--- config.mk ---
export PLATFORM = ihp-sg13g2
export DESIGN_NAME = pwm_timer_multi
export DESIGN_NICKNAME = d
export VERILOG_FILES = /design/src/rtl/pwm_timer_pkg.sv /design/src/rtl/pwm_timer_ch.sv /design/src/rtl/pwm_timer_multi.sv
export SDC_FILE = /design/constraint.sdc
export NUM_CORES = 1
export LEC_CHECK = 0
export BUFFER_PORTS_ARGS = -buffer_cell sg13g2_buf_2
export CAP_MARGIN = 10
export CORE_ASPECT_RATIO = 1.1
export CORE_MARGIN = 22
export CORE_UTILIZATION = 45
export DETAILED_ROUTE_END_ITERATION = 16
export PLACE_DENSITY = 0.62
export SYNTH_ARGS = -nofsm -noshare
export SYNTH_HDL_FRONTEND = slang
export SYNTH_SLANG_ARGS = --single-unit
--- constraint.sdc ---
create_clock -name i_clk -period 2.2 [get_ports i_clk]
set_input_delay 0.33 -clock i_clk [delete_from_list [all_inputs] [get_ports i_clk]]
set_output_delay 0.33 -clock i_clk [all_outputs]
set_load 0.05 [all_outputs]
--- src/rtl/pwm_timer_pkg.sv ---
// rtl/pwm_timer_pkg.sv - shared state encoding and register offsets for pwm_timer_multi
package pwm_timer_pkg;

  typedef enum logic [1:0] {
    ST_IDLE = 2'd0,
    ST_RUN  = 2'd1,
    ST_END  = 2'd2
  } state_t;

  typedef logic [1:0] reg_sel_t;

  localparam reg_sel_t REG_MAX  = 2'd0;
  localparam reg_sel_t REG_DUTY = 2'd1;
  localparam reg_sel_t REG_STOP = 2'd2;
  localparam reg_sel_t REG_POL  = 2'd3;

  // A channel is busy whenever it is not parked in IDLE.
  function automatic logic is_active(input state_t st);
    return st != ST_IDLE;
  endfunction

endpackage

--- src/rtl/pwm_timer_ch.sv ---
// rtl/pwm_timer_ch.sv - one PWM timer channel (IDLE/RUN/END); polarity register under PWM_TIMER_POLARITY_EN
module pwm_timer_ch
  import pwm_timer_pkg::*;
#(
  parameter int CW      = 16,
  parameter int END_LEN = 10
) (
  input  logic          clk,
  input  logic          rst_n,
  input  logic          we,
  input  logic [1:0]    reg_sel,
  input  logic [CW-1:0] wdata,
  input  logic          start,
  input  logic          abort,
  output logic          pwm,
  output logic          timer_end,
  output logic          busy
);

  localparam logic [7:0] END_LAST = 8'(END_LEN - 1);

  state_t        state;
  logic [CW-1:0] max_q;
  logic [CW-1:0] duty_q;
  logic [CW-1:0] stop_q;
  logic [CW-1:0] cnt;
  logic [CW-1:0] cyc;
  logic [7:0]    end_cnt;
  logic          wr_ok;
  logic          pol;

  // Register writes only land while the channel is idle.
  assign wr_ok = we && (state == ST_IDLE);
  assign busy  = is_active(state);

`ifdef PWM_TIMER_POLARITY_EN
  // Polarity bit, inverts the RUN-time compare only.
  always_ff @(posedge clk or negedge rst_n) begin
    if (!rst_n) begin
      pol <= 1'b0;
    end else if (wr_ok && (reg_sel == REG_POL)) begin
      pol <= wdata[0];
    end
  end
`else
  assign pol = 1'b0;
`endif

  // Config registers plus the channel FSM with registered pwm/end outputs.
  always_ff @(posedge clk or negedge rst_n) begin
    if (!rst_n) begin
      state     <= ST_IDLE;
      max_q     <= '0;
      duty_q    <= '0;
      stop_q    <= '0;
      cnt       <= '0;
      cyc       <= '0;
      end_cnt   <= '0;
      pwm       <= 1'b0;
      timer_end <= 1'b0;
    end else begin
      if (wr_ok) begin
        case (reg_sel)
          REG_MAX:  max_q  <= wdata;
          REG_DUTY: duty_q <= wdata;
          REG_STOP: stop_q <= wdata;
          default:  ;
        endcase
      end

      case (state)
        ST_IDLE: begin
          pwm       <= 1'b0;
          timer_end <= 1'b0;
          if (start) begin
            state <= ST_RUN;
            cnt   <= '0;
            cyc   <= '0;
          end
        end

        ST_RUN: begin
          if (abort) begin
            state     <= ST_IDLE;
            pwm       <= 1'b0;
            timer_end <= 1'b0;
          end else if ((cyc == stop_q) || (max_q == '0)) begin
            // The last period's final level was shown during this clock,
            // so the run closes here with the output forced low.
            state     <= ST_END;
            pwm       <= 1'b0;
            timer_end <= 1'b1;
            end_cnt   <= '0;
          end else begin
            pwm <= ((cnt >= duty_q) && (cnt < max_q)) ^ pol;
            if (cnt == (max_q - CW'(1))) begin
              cnt <= '0;
              cyc <= cyc + CW'(1);
            end else begin
              cnt <= cnt + CW'(1);
            end
          end
        end

        ST_END: begin
          pwm <= 1'b0;
          if (abort) begin
            state     <= ST_IDLE;
            timer_end <= 1'b0;
          end else if (end_cnt == END_LAST) begin
            state     <= ST_IDLE;
            timer_end <= 1'b0;
          end else begin
            end_cnt <= end_cnt + 8'd1;
          end
        end

        default: begin
          state     <= ST_IDLE;
          pwm       <= 1'b0;
          timer_end <= 1'b0;
        end
      endcase
    end
  end

endmodule

--- src/rtl/pwm_timer_multi.sv ---
// rtl/pwm_timer_multi.sv - CH independent PWM timers with address decode; PWM_TIMER_POLARITY_EN enables per-channel polarity
module pwm_timer_multi
  import pwm_timer_pkg::*;
#(
  parameter int CH      = 4,
  parameter int CW      = 16,
  parameter int END_LEN = 10
) (
  input  logic                   i_clk,
  input  logic                   i_rst_n,
  input  logic                   i_we,
  input  logic [$clog2(CH)+1:0]  i_addr,
  input  logic [CW-1:0]          i_wdata,
  input  logic [CH-1:0]          i_start,
  input  logic [CH-1:0]          i_abort,
  output logic [CH-1:0]          o_pwm,
  output logic [CH-1:0]          o_timer_end,
  output logic [CH-1:0]          o_busy
);

  localparam int AW = $clog2(CH) + 2;

  // Channel field sits above the 2-bit register select; indices >= CH match nothing.
  logic [AW-1:0] ch_idx;
  assign ch_idx = i_addr >> 2;

  for (genvar c = 0; c < CH; c++) begin : g_ch
    logic ch_we;
    assign ch_we = i_we && (ch_idx == AW'(c));

    pwm_timer_ch #(
      .CW      (CW),
      .END_LEN (END_LEN)
    ) u_ch (
      .clk       (i_clk),
      .rst_n     (i_rst_n),
      .we        (ch_we),
      .reg_sel   (i_addr[1:0]),
      .wdata     (i_wdata),
      .start     (i_start[c]),
      .abort     (i_abort[c]),
      .pwm       (o_pwm[c]),
      .timer_end (o_timer_end[c]),
      .busy      (o_busy[c])
    );
  end

endmodule

==> impl_metrics.py, run 1 <==
metrics = {
    "run_status": {
        "outcome": "completed",
    },
    "sta": {
        "final_hold_viol_count": 0,
        "fanout_violations": 0,
        "post-route-period-util_pct": 93.6,
        "clock_skew_ns": 0.0120,
        "timing.final.crit_period_ns": 2.06,
        "setup_viol": 0,
        "fmaxAchievable_mhz": 486,
        "hold_ws_ns": 0.252,
        "worst_slew_margin_rel_pct": 81.5,
        "timing.final.max_slew_violations": 0,
        "worst-slew-pin-transition_ns": 0.465,
    },
    "global_routing": {
        "number_of_antenna_violations_at_the_first_check_in_global_routing": 0,
        "grt_first_pass_wirelength_mm": 120,
        "vias_in_the_first_global_route": 17682,
        "overflow": 0,
        "global_route.usage.total_pct": 8.48,
        "grt_start_max_net_pins": 9,
    },
    "synth": {
        "synthesis.instances": 2582,
        "avgSynthCellArea_um2": 15.6,
        "yosysTopAreaCell": "dfrbpq_1",
        "ys_types": 34,
        "synth.area.top_cells": "dfrbpq_1, mux2_1, o21ai_1",
        "synth_sequential_area_ratio_pct": 44.8,
        "netlist_top_cells_count": "dfrbpq_1, buf_1, o21ai_1",
        "synth.ff_latch_count": 368,
        "most_instantiated_library_cell_after_synthesis": "dfrbpq_1",
        "ys_flop_type": "dfrbpq_1",
        "synth_area_um2": 40200,
        "postSynthNetCount": 2613,
        "yosysWarnings": 1,
        "post-synth-top-area-fraction_pct": 44.8,
    },
    "power": {
        "report.power.total_uw": 24200,
        "cellLeakagePower_uw": 3.10,
        "pwr_density_cell_nw_per_um2": 570,
        "irDropWorstVdd_mv": 14.4,
    },
    "placed_design": {
        "detailedPlacementHpwl_mm": 58.5,
        "gp_congestion": 0.478,
        "io_buffer_count": 42,
    },
    "final_layout": {
        "n_antenna_cell": 0,
        "nets": 2618,
        "drive_gt1_share_pct": 5.80,
        "n_fill_cell": 5089,
        "syn_to_final_growth_pct": 5.55,
    },
    "route": {
        "wl_metal4_mm": 2.37,
        "via_count": 17591,
        "metal3RoutedLength_mm": 35.0,
        "first_iteration_detailed_routing_drc_count": 801,
        "antenna_left": 0,
        "top_layer_reached_by_signal_wires": "Metal4",
        "detailedRoute.firstPassIterationCount": 5,
        "routed_length_per_placed_instance_um": 29.7,
        "wl_metal2_mm": 39.6,
        "routed_wl_mm": 76.9,
        "avgViaCountPerCell": 6.80,
        "drt_drc_violations_left": 0,
    },
    "die": {
        "ioPinCount": 43,
        "taps": 0,
        "initial_core_util_pct": 45.6,
        "placeableCoreArea_um2": 88200,
        "die_h_um": 358,
        "die_w_um": 329,
        "fp.dieArea_um2": 118000,
        "placementRows": 82,
    },
    "clock_tree": {
        "cts.sink_count": 368,
        "clk_transition_reported_paths_ns": 0.03,
        "clock_latency_of_the_later_clocked_register_in_the_worst_skew_pair_ns": 0.28,
        "max-clock-path-buffers": 3,
        "cts_root_buffer": "buf_16",
        "ctsHoldBuffers": 0,
        "ctsHtreeMaxLevel": 3,
        "cts_tree": "done",
        "tritoncts_buffer_count": 55,
    },
    "critical_path": {
        "end_kind": "flip-flop",
        "timing.critical_path.fanout_max": 8,
        "cp_data_required_time_ns": 2.37,
        "timing.setup.critical_path_class": "flip-flop to flip-flop",
        "worst-endpoint-arrival_ns": 2.23,
        "startpoint_type": "flip-flop",
    },
    "worst_hold_path": {
        "hold_path.class": "input pin to flip-flop",
    },
    "run": {
        "maxCapViolations": 0,
    },
}
[layout make-up]
| class | instances | area (um^2) | share of cell area, % |
|---|---|---|---|
| Timing Repair Buffer | 298 | 2390 | 5.63 |
| Inverter | 141 | 769 | 1.81 |
| Multi-Input combinational cell | 1723 | 18700 | 44.0 |
| Clock buffer | 57 | 2590 | 6.09 |
| Sequential cell | 368 | 18000 | 42.5 |
[cells in the final DEF, fill, tap and decap left out, drive strengths merged]
cell type	n
or3	22
buf	355
nand3	81
a221oi	25
and4	21
a21o	49
nor2b	60
nor2	141
inv	141
xor2	58
dfrbpq	368
nor3	73
nand4	50
mux2	195
o21ai	259
and2	61
and3	18
a22oi	42
or2	27
nand2	172
nand3b	21
or4	10
nand2b	95
nor4	62
xnor2	77
a21oi	104
[state kept, by name, indices dropped and copies added (netlist names)]
name	flops
g_ch.u_ch.pwm	4
g_ch.u_ch.end_cnt	32
g_ch.u_ch.timer_end	4
g_ch.u_ch.stop_q	64
g_ch.u_ch.cyc	64
g_ch.u_ch.state	8
g_ch.u_ch.duty_q	64
g_ch.u_ch.max_q	64
g_ch.u_ch.cnt	64
[metrics by stage]
| stage | area, um^2 | TNS [ns] | instances | utilization [%] | worst slack (ns) |
|---|---|---|---|---|---|
| finish | 42400 | 0 | 2587 | 48.1 | 0.140 |
| global route | 42400 | -0.294 | 2587 | 48.1 | -0.0417 |
| CTS | 42300 | 0 | 2570 | 47.9 | 0.00816 |
| detailed placement | 39700 | -0.0775 | 2511 | 44.9 | -0.0179 |
| global placement | 39700 | 0 | 2511 | 44.9 | 0.115 |
| floorplan | 40200 | 0 | 2582 | - | 0.328 |
[routing by layer]
layer	GRT usage (%)	vias up
Metal2	20.5	8197
Metal3	13.9	394
Metal1	-	9000
Metal4	0.207	0
Metal5	0	-
[path summary, 6_finish.rpt]
| check | startpoint | to | slack, ns | cells past startpoint |
|---|---|---|---|---|
| setup / recovery | g_ch[2].u_ch.max_q[2] | g_ch[2].u_ch.cyc[5] | 0.14 | 11 |
| hold / removal | i_abort[2] | g_ch[2].u_ch.timer_end | 0.25 | 3 |
| setup reg to reg | g_ch[2].u_ch.max_q[2] | g_ch[2].u_ch.cyc[5] | 0.14 | 11 |
| hold reg to reg | g_ch[1].u_ch.timer_end | g_ch[1].u_ch.timer_end | 0.29 | 2 |
| max in group asynchronous | i_rst_n | g_ch[1].u_ch.end_cnt[5] | 1.10 | 4 |
| min in group asynchronous | i_rst_n | g_ch[2].u_ch.end_cnt[3] | 0.31 | 1 |
[where the power goes]
group / switching, uW / internal, uW
clock: 2030 / 3770
sequential: 1190 / 11600
combinational: 2960 / 2660
[worst max-delay path, stage by stage (launching register included)]
cell and delay, ns:
dfrbpq_1 0.18, or4_1 0.28, or3_1 0.24, nor3_1 0.14, xor2_1 0.12, nor4_2 0.19
nand3_1 0.12, buf_4 0.11, buf_1 0.13, nor3_1 0.16, mux2_1 0.19, a21o_1 0.10
[logic make-up after synthesis]
kind of cell | after synthesis | share of synthesized area (%)
AOI/OAI and AO/OA | 479 | 11.8
xor gates and xnor gates | 135 | 4.87
and+or+nand+nor | 914 | 20.9
buffers and inverters | 491 | 8.84
DFF | 368 | 44.8
muxes | 195 | 8.80
[repair_timing]
action | 4_1_cts | 5_1_grt
gates resized for setup | 1 | 11
setup buffers | 2 | 17
pin swaps | 1 | 10
endpoints found under the hold margin | 0 | 0
setup endpoints to repair | 16 | 78
Note: power is estimated with default switching activity, not from simulation.
==> run 2, diff against run 1 <==
- ABC_AREA: not set -> 1
==> impl_metrics.py, run 2 <==
metrics = {
    "global_routing": {
        "grt_start_max_net_pins": 9,
        "global_route.usage.total_pct": 8.13,
        "grt_first_pass_wirelength_mm": 116,
        "number_of_antenna_violations_at_the_first_check_in_global_routing": 0,
        "vias_in_the_first_global_route": 17954,
        "overflow": 0,
    },
    "power": {
        "power_spent_charging_and_discharging_nets_uw": 7150,
        "p_seq_share_pct": 51.5,
        "report.power.total_uw": 25400,
        "cellLeakagePower_uw": 3.07,
        "pwr_density_cell_nw_per_um2": 597,
        "power_report.internal_total_uw": 18300,
        "switching_share_pct": 28.1,
        "share_comb_of_total_power_pct": 25.8,
        "irDropWorstVdd_mv": 17.4,
        "pwr-share-clk_pct": 22.7,
    },
    "final_layout": {
        "seq_area_um2": 18000,
        "n_fill_cell": 5220,
        "multi_input_area_um2": 18100,
        "most-common-layout-cells": "nand2_1, dfrbpq_1, inv_1, o21ai_1, nor2_1",
        "n_antenna_cell": 0,
        "layout_commonest_cell": "nand2_1",
        "nets": 3039,
        "syn_to_final_growth_pct": 5.44,
        "drive_gt1_share_pct": 9.04,
    },
    "clock_tree": {
        "cts_root_buffer": "buf_16",
        "tritoncts_buffer_count": 55,
        "cts_tree": "done",
        "cts.sink_count": 368,
        "clock_latency_of_the_later_clocked_register_in_the_worst_skew_pair_ns": 0.29,
        "clk_transition_reported_paths_ns": 0.03,
        "ctsHoldBuffers": 0,
        "max-clock-path-buffers": 3,
        "ctsHtreeMaxLevel": 3,
    },
    "sta": {
        "postLayoutSetupSlackWorst_ns": 0.183,
        "worst_slew_margin_rel_pct": 81.3,
        "clock_skew_ns": 0.00886,
        "fanout_violations": 0,
        "timing.final.max_slew_violations": 0,
        "fmaxAchievable_mhz": 496,
        "final_hold_viol_count": 0,
        "timing.final.crit_period_ns": 2.02,
        "post-route-period-util_pct": 91.7,
        "setup_viol": 0,
        "worst-slew-pin-transition_ns": 0.468,
    },
    "route": {
        "routed_length_per_placed_instance_um": 24.6,
        "antenna_left": 0,
        "detailedRoute.firstPassIterationCount": 5,
        "metal3RoutedLength_mm": 33.3,
        "via_count": 18328,
        "first_iteration_detailed_routing_drc_count": 847,
        "wl_metal2_mm": 38.9,
        "routed_wl_mm": 74.1,
        "wl_metal4_mm": 1.81,
        "drt_drc_violations_left": 0,
        "avgViaCountPerCell": 6.09,
    },
    "die": {
        "placementRows": 82,
        "ioPinCount": 43,
        "die_h_um": 358,
        "initial_core_util_pct": 45.7,
        "die_w_um": 330,
        "placeableCoreArea_um2": 88400,
        "fp.dieArea_um2": 118000,
        "taps": 0,
    },
    "placed_design": {
        "io_buffer_count": 42,
        "gp_congestion": 0.489,
        "detailedPlacementHpwl_mm": 56.9,
        "pre_cts_slack_ns": 0.0759,
    },
    "synth": {
        "synth_area_um2": 40400,
        "avgSynthCellArea_um2": 13.7,
        "yosysWarnings": 1,
        "most_instantiated_library_cell_after_synthesis": "nand2_1",
        "ys_flop_type": "dfrbpq_1",
        "synth.ff_latch_count": 368,
        "netlist_top_cells_count": "nand2_1, dfrbpq_1, inv_1",
        "post-synth-top-area-fraction_pct": 44.6,
        "synthesis.instances": 2945,
        "yosysTopAreaCell": "dfrbpq_1",
        "ys_types": 33,
        "synth.area.top_cells": "dfrbpq_1, nand2_1, o21ai_1",
        "postSynthNetCount": 2976,
        "synth_sequential_area_ratio_pct": 44.6,
    },
    "critical_path": {
        "cp_data_required_time_ns": 2.37,
        "critPathTopFamily": "simple AND/OR/NAND/NOR gates",
        "timing.setup.critical_path_class": "flip-flop to flip-flop",
        "cp_num_cells": 17,
        "timing.critical_path.buf_inv": 4,
        "startpoint_type": "flip-flop",
        "cp_cell_sequence": "nor2_2 -> nand4_1 -> buf_2 -> nor3_2 -> nand2_2 -> nor2_2 -> nand3_1 -> nor2_2 -> nand3_1 -> nand3_1 -> nand2_2 -> buf_1 -> inv_8 -> buf_1 -> nor2_1 -> nor2_1 -> nor2_1",
        "slowest_stage": "dfrbpq_1",
        "timing.reg2reg.worst_path_depth": 17,
        "critPathMaxStageDelay_ns": 0.22,
        "end_kind": "flip-flop",
        "worst-endpoint-arrival_ns": 2.19,
        "timing.critical_path.fanout_max": 8,
    },
    "worst_hold_path": {
        "hold_path.class": "input pin to flip-flop",
        "min_path_cells": 3,
    },
    "run_status": {
        "outcome": "completed",
    },
    "run": {
        "maxCapViolations": 0,
    },
}
run 2: cell count changes after synthesis, moves of 49 or more:
cell      before  now
nand2_2        0   75
nor2_1       140  266
inv_1        140  275
mux2_1       195    0
nand3_1       81  154
a21o_1        49    0
and2_1        61    5
buf_1        285  185
nand2b_1      95   39
nand2_1      172  677
run 2: area by class of cell:
type	instances	area share [%]
Clock buffer	57	6.07
Inverter	281	3.69
Multi-Input combinational cell	2026	42.6
Sequential cell	368	42.3
Timing Repair Buffer	276	5.28
run 2: routing by layer:
layer / GRT usage, % / part of all wire, %
Metal2: 19.8 / 53
Metal3: 13.3 / 45
Metal4: 0.0471 / 2.4
Metal5: 0 / 0.073
run 2: power by group through the flow:
| stage | Clock [uW] | Sequential, uW | Combinational (uW) |
|---|---|---|---|
| 3_3_place_gp | 0 | 13100 | 6180 |
| 6_report | 5770 | 13100 | 6570 |
| 4_1_cts | 5840 | 13100 | 6410 |
| 3_5_place_dp | 0 | 13200 | 6370 |
| 2_1_floorplan | 0 | 12500 | 5800 |
| 5_1_grt | 6080 | 13300 | 7400 |
run 2: repair_timing:
item / 4_1_cts / 5_1_grt
resized for setup: 0 / 14
setup buffers: 0 / 23
endpoints found under the setup margin: 0 / 88
run 2: worst paths after layout:
| check | end | startpoint | slack [ns] |
|---|---|---|---|
| min in group asynchronous | g_ch[0].u_ch.stop_q[7] | i_rst_n | 0.49 |
| max in group asynchronous | g_ch[0].u_ch.end_cnt[1] | i_rst_n | 1.14 |
| max | g_ch[2].u_ch.cnt[1] | g_ch[2].u_ch.max_q[1] | 0.18 |
| min | g_ch[0].u_ch.state[0] | i_start[0] | 0.27 |
| min reg2reg | g_ch[1].u_ch.duty_q[13] | g_ch[1].u_ch.duty_q[13] | 0.29 |
| max reg2reg | g_ch[2].u_ch.cnt[1] | g_ch[2].u_ch.max_q[1] | 0.18 |
run 2: cells by family (layout without fill, tap and decap cells):
kind of cell / Yosys count / in the layout / share of synthesized area (%)
DFF: 368 / 368 / 44.6
and+or+nand+nor: 1462 / 1462 / 29.8
buffers and inverters: 551 / 614 / 10.4
AOI/OAI and AO/OA: 399 / 399 / 9.18
xor gates and xnor gates: 165 / 165 / 5.93
run 2: metrics by stage:
stage	std cells	instance area (um^2)	TNS [ns]	util (%)	hold WS, ns
final	3008	42600	0	48.2	0.272
after global routing	3008	42600	-0.130	48.2	0.219
after CTS	2985	42400	0	47.9	0.242
after detailed placement	2928	39800	0	45.0	0.281
after global placement	2928	39800	0	45.0	0.276
after floorplan	2945	40400	0	-	0.259
run 2: worst min-delay path, delay by kind of cell:
kind / cells / cell delay (ns)
simple gates: 2 / 0.11
buf+inv: 1 / 0.06
==> run 3, diff against run 2 <==
--- a/config.mk
+++ b/config.mk
@@ -14,4 +14,5 @@
 export DETAILED_ROUTE_END_ITERATION = 16
 export PLACE_DENSITY = 0.62
+export SKIP_LAST_GASP = 1
 export SYNTH_ARGS = -nofsm -noshare
 export SYNTH_HDL_FRONTEND = slang
==> constraint.sdc (replaced) <==
create_clock -name i_clk -period 2.2 [get_ports i_clk]
set_input_delay 0.22 -clock i_clk [delete_from_list [all_inputs] [get_ports i_clk]]
set_output_delay 0.22 -clock i_clk [all_outputs]
set_load 0.05 [all_outputs]
==> impl_metrics.py, run 3 (same netlist as run 2, synthesis figures left out) <==
metrics = {
    "power": {
        "report.power.total_uw": 25300,
        "power_report.internal_total_uw": 18200,
        "power_spent_charging_and_discharging_nets_uw": 7140,
        "irDropWorstVdd_mv": 51.1,
        "p_seq_share_pct": 51.8,
        "switching_share_pct": 28.2,
        "share_comb_of_total_power_pct": 25.5,
        "cellLeakagePower_uw": 3.07,
        "pwr-share-clk_pct": 22.7,
        "pwr_density_cell_nw_per_um2": 596,
    },
    "global_routing": {
        "global_route.usage.total_pct": 8.20,
        "vias_in_the_first_global_route": 18033,
        "grt_first_pass_wirelength_mm": 117,
        "overflow": 0,
        "number_of_antenna_violations_at_the_first_check_in_global_routing": 0,
        "grt_start_max_net_pins": 9,
    },
    "route": {
        "first_iteration_detailed_routing_drc_count": 995,
        "wl_metal2_mm": 39.1,
        "detailedRoute.firstPassIterationCount": 5,
        "via_count": 18465,
        "routed_wl_mm": 74.2,
        "routed_length_per_placed_instance_um": 24.8,
        "wl_metal4_mm": 1.98,
        "metal3RoutedLength_mm": 33.2,
        "drt_drc_violations_left": 0,
        "avgViaCountPerCell": 6.16,
        "antenna_left": 0,
    },
    "clock_tree": {
        "tritoncts_buffer_count": 55,
        "ctsHoldBuffers": 0,
        "ctsHtreeMaxLevel": 3,
        "cts_tree": "done",
        "cts.sink_count": 368,
        "clk_transition_reported_paths_ns": 0.03,
        "max-clock-path-buffers": 3,
        "clock_latency_of_the_later_clocked_register_in_the_worst_skew_pair_ns": 0.28,
        "cts_root_buffer": "buf_16",
    },
    "critical_path": {
        "cp_num_cells": 17,
        "timing.reg2reg.worst_path_depth": 17,
        "critPathLaunch": "g_ch[0].u_ch.max_q[0]",
        "startpoint_type": "flip-flop",
        "critPathTopFamily": "simple AND/OR/NAND/NOR gates",
        "end_kind": "flip-flop",
        "slowest_stage": "dfrbpq_1",
        "cp_cell_sequence": "nor3_2 -> nand2_2 -> nor2_2 -> nand2_2 -> nor3_2 -> nand3_1 -> nor2_2 -> nand3_1 -> nand2_1 -> nor2b_1 -> nand2_1 -> nand2_1 -> nand2_2 -> buf_1 -> buf_1 -> nand2_1 -> nor2_1",
        "cp_data_required_time_ns": 2.37,
        "critPathMaxStageDelay_ns": 0.21,
        "critical_path.reg2reg.endpoint": "g_ch[0].u_ch.cnt[8]",
        "critical_path.reg2reg.startpoint": "g_ch[0].u_ch.max_q[0]",
        "rrSetupSlack_ns": 0.13,
        "worst-endpoint-arrival_ns": 2.24,
        "timing.critical_path.buf_inv": 2,
        "timing.setup.critical_path_class": "flip-flop to flip-flop",
        "timing.critical_path.fanout_max": 6,
        "path_common_cell": "nand2_1",
    },
    "die": {
        "taps": 0,
        "fp.dieArea_um2": 118000,
        "die_h_um": 358,
        "ioPinCount": 43,
        "placementRows": 82,
        "die_w_um": 330,
        "placeableCoreArea_um2": 88400,
        "initial_core_util_pct": 45.7,
    },
    "placed_design": {
        "pre_cts_slack_ns": 0.0696,
        "post_dp_cell_area_um2": 39700,
        "io_buffer_count": 42,
        "gp_congestion": 0.487,
        "placed_cells_incl_taps": 2925,
        "detailedPlacementHpwl_mm": 57.2,
    },
    "sta": {
        "fanout_violations": 0,
        "fmaxAchievable_mhz": 482,
        "post-route-period-util_pct": 94.2,
        "final_hold_viol_count": 0,
        "clock_skew_ns": 0.00747,
        "postLayoutSetupSlackWorst_ns": 0.127,
        "timing.final.crit_period_ns": 2.07,
        "timing.final.max_slew_violations": 0,
        "worst_slew_margin_rel_pct": 80.2,
        "worst-slew-pin-transition_ns": 0.496,
        "setup_viol": 0,
    },
    "worst_hold_path": {
        "worst_hold_startpoint": "i_start[0]",
        "min_path_cells": 3,
        "hold_path.class": "input pin to flip-flop",
        "worstHoldEndpoint": "g_ch[0].u_ch.state[0]",
    },
    "final_layout": {
        "layout_commonest_cell": "nand2_1",
        "most-common-layout-cells": "nand2_1, dfrbpq_1, inv_1, o21ai_1, nor2_1",
        "seq_area_um2": 18000,
        "n_fill_cell": 5264,
        "n_antenna_cell": 0,
        "post-route-util_pct": 48.0,
        "finish.instance_area_um2": 42500,
        "syn_to_final_growth_pct": 5.14,
        "nets": 3030,
        "drive_gt1_share_pct": 8.90,
        "fin_cells": 2999,
        "multi_input_area_um2": 18100,
    },
    "run": {
        "maxCapViolations": 0,
    },
    "run_status": {
        "outcome": "completed",
    },
}
==> run 3: cell type report <==
class	instances	area share [%]
flip-flops and latches	368	42.5
inverters	281	3.70
clock buffers	57	6.09
multi-input cells	2026	42.7
repair buffers	267	5.03
==> run 3: metrics by stage <==
step	hold WS, ns	TNS (ns)
floorplan	0.259	0
global placement	0.278	0
detailed placement	0.282	0
CTS	0.147	0
global route	0.131	-0.0790
finish	0.165	0
==> run 3: repair_timing <==
action                                  4_1_cts  5_1_grt
endpoints found under the setup margin        0       65
gates resized for setup                       0        6
setup buffers                                 0       17
==> run 3: how the worst max path moves through the flow <==
| stage | end | slack [ns] |
|---|---|---|
| 2_1_floorplan | g_ch[1].u_ch.cnt[15] | 0.42 |
| 3_3_place_gp | g_ch[2].u_ch.cnt[0] | 0.17 |
| 3_5_place_dp | g_ch[2].u_ch.cnt[0] | 0.07 |
| 4_1_cts | g_ch[2].u_ch.cnt[0] | 0.08 |
| 5_1_grt | g_ch[2].u_ch.cnt[4] | -0.01 |
| 6_report | g_ch[0].u_ch.cnt[8] | 0.13 |
==> run 3: layer usage <==
metal   share of wire (%)  global-route usage (%)  up-vias
Metal1                  -                       -     9669
Metal2                 53                    20.2     8467
Metal3                 45                    13.2      327
Metal4                2.7                   0.127        2
Metal5              0.042                       0        -
==> run 3: worst reg2reg max path, stage by stage, from the launching register on <==
cell and delay, ns:
dfrbpq_1 0.21, nor3_2 0.13, nand2_2 0.09, nor2_2 0.10
nand2_2 0.09, nor3_2 0.13, nand3_1 0.21, nor2_2 0.15
nand3_1 0.12, nand2_1 0.08, nor2b_1 0.14, nand2_1 0.08
nand2_1 0.08, nand2_2 0.12, buf_1 0.10, buf_1 0.07
nand2_1 0.05, nor2_1 0.03
==> run 3: power groups by stage <==
| stage | Sequential, uW | Clock [uW] | Combinational [uW] |
|---|---|---|---|
| after floorplan | 12500 | 0 | 5800 |
| after global placement | 13100 | 0 | 6110 |
| after global routing | 13300 | 6060 | 7290 |
| final | 13100 | 5750 | 6460 |
| after detailed placement | 13200 | 0 | 6310 |
| after CTS | 13100 | 5820 | 6340 |
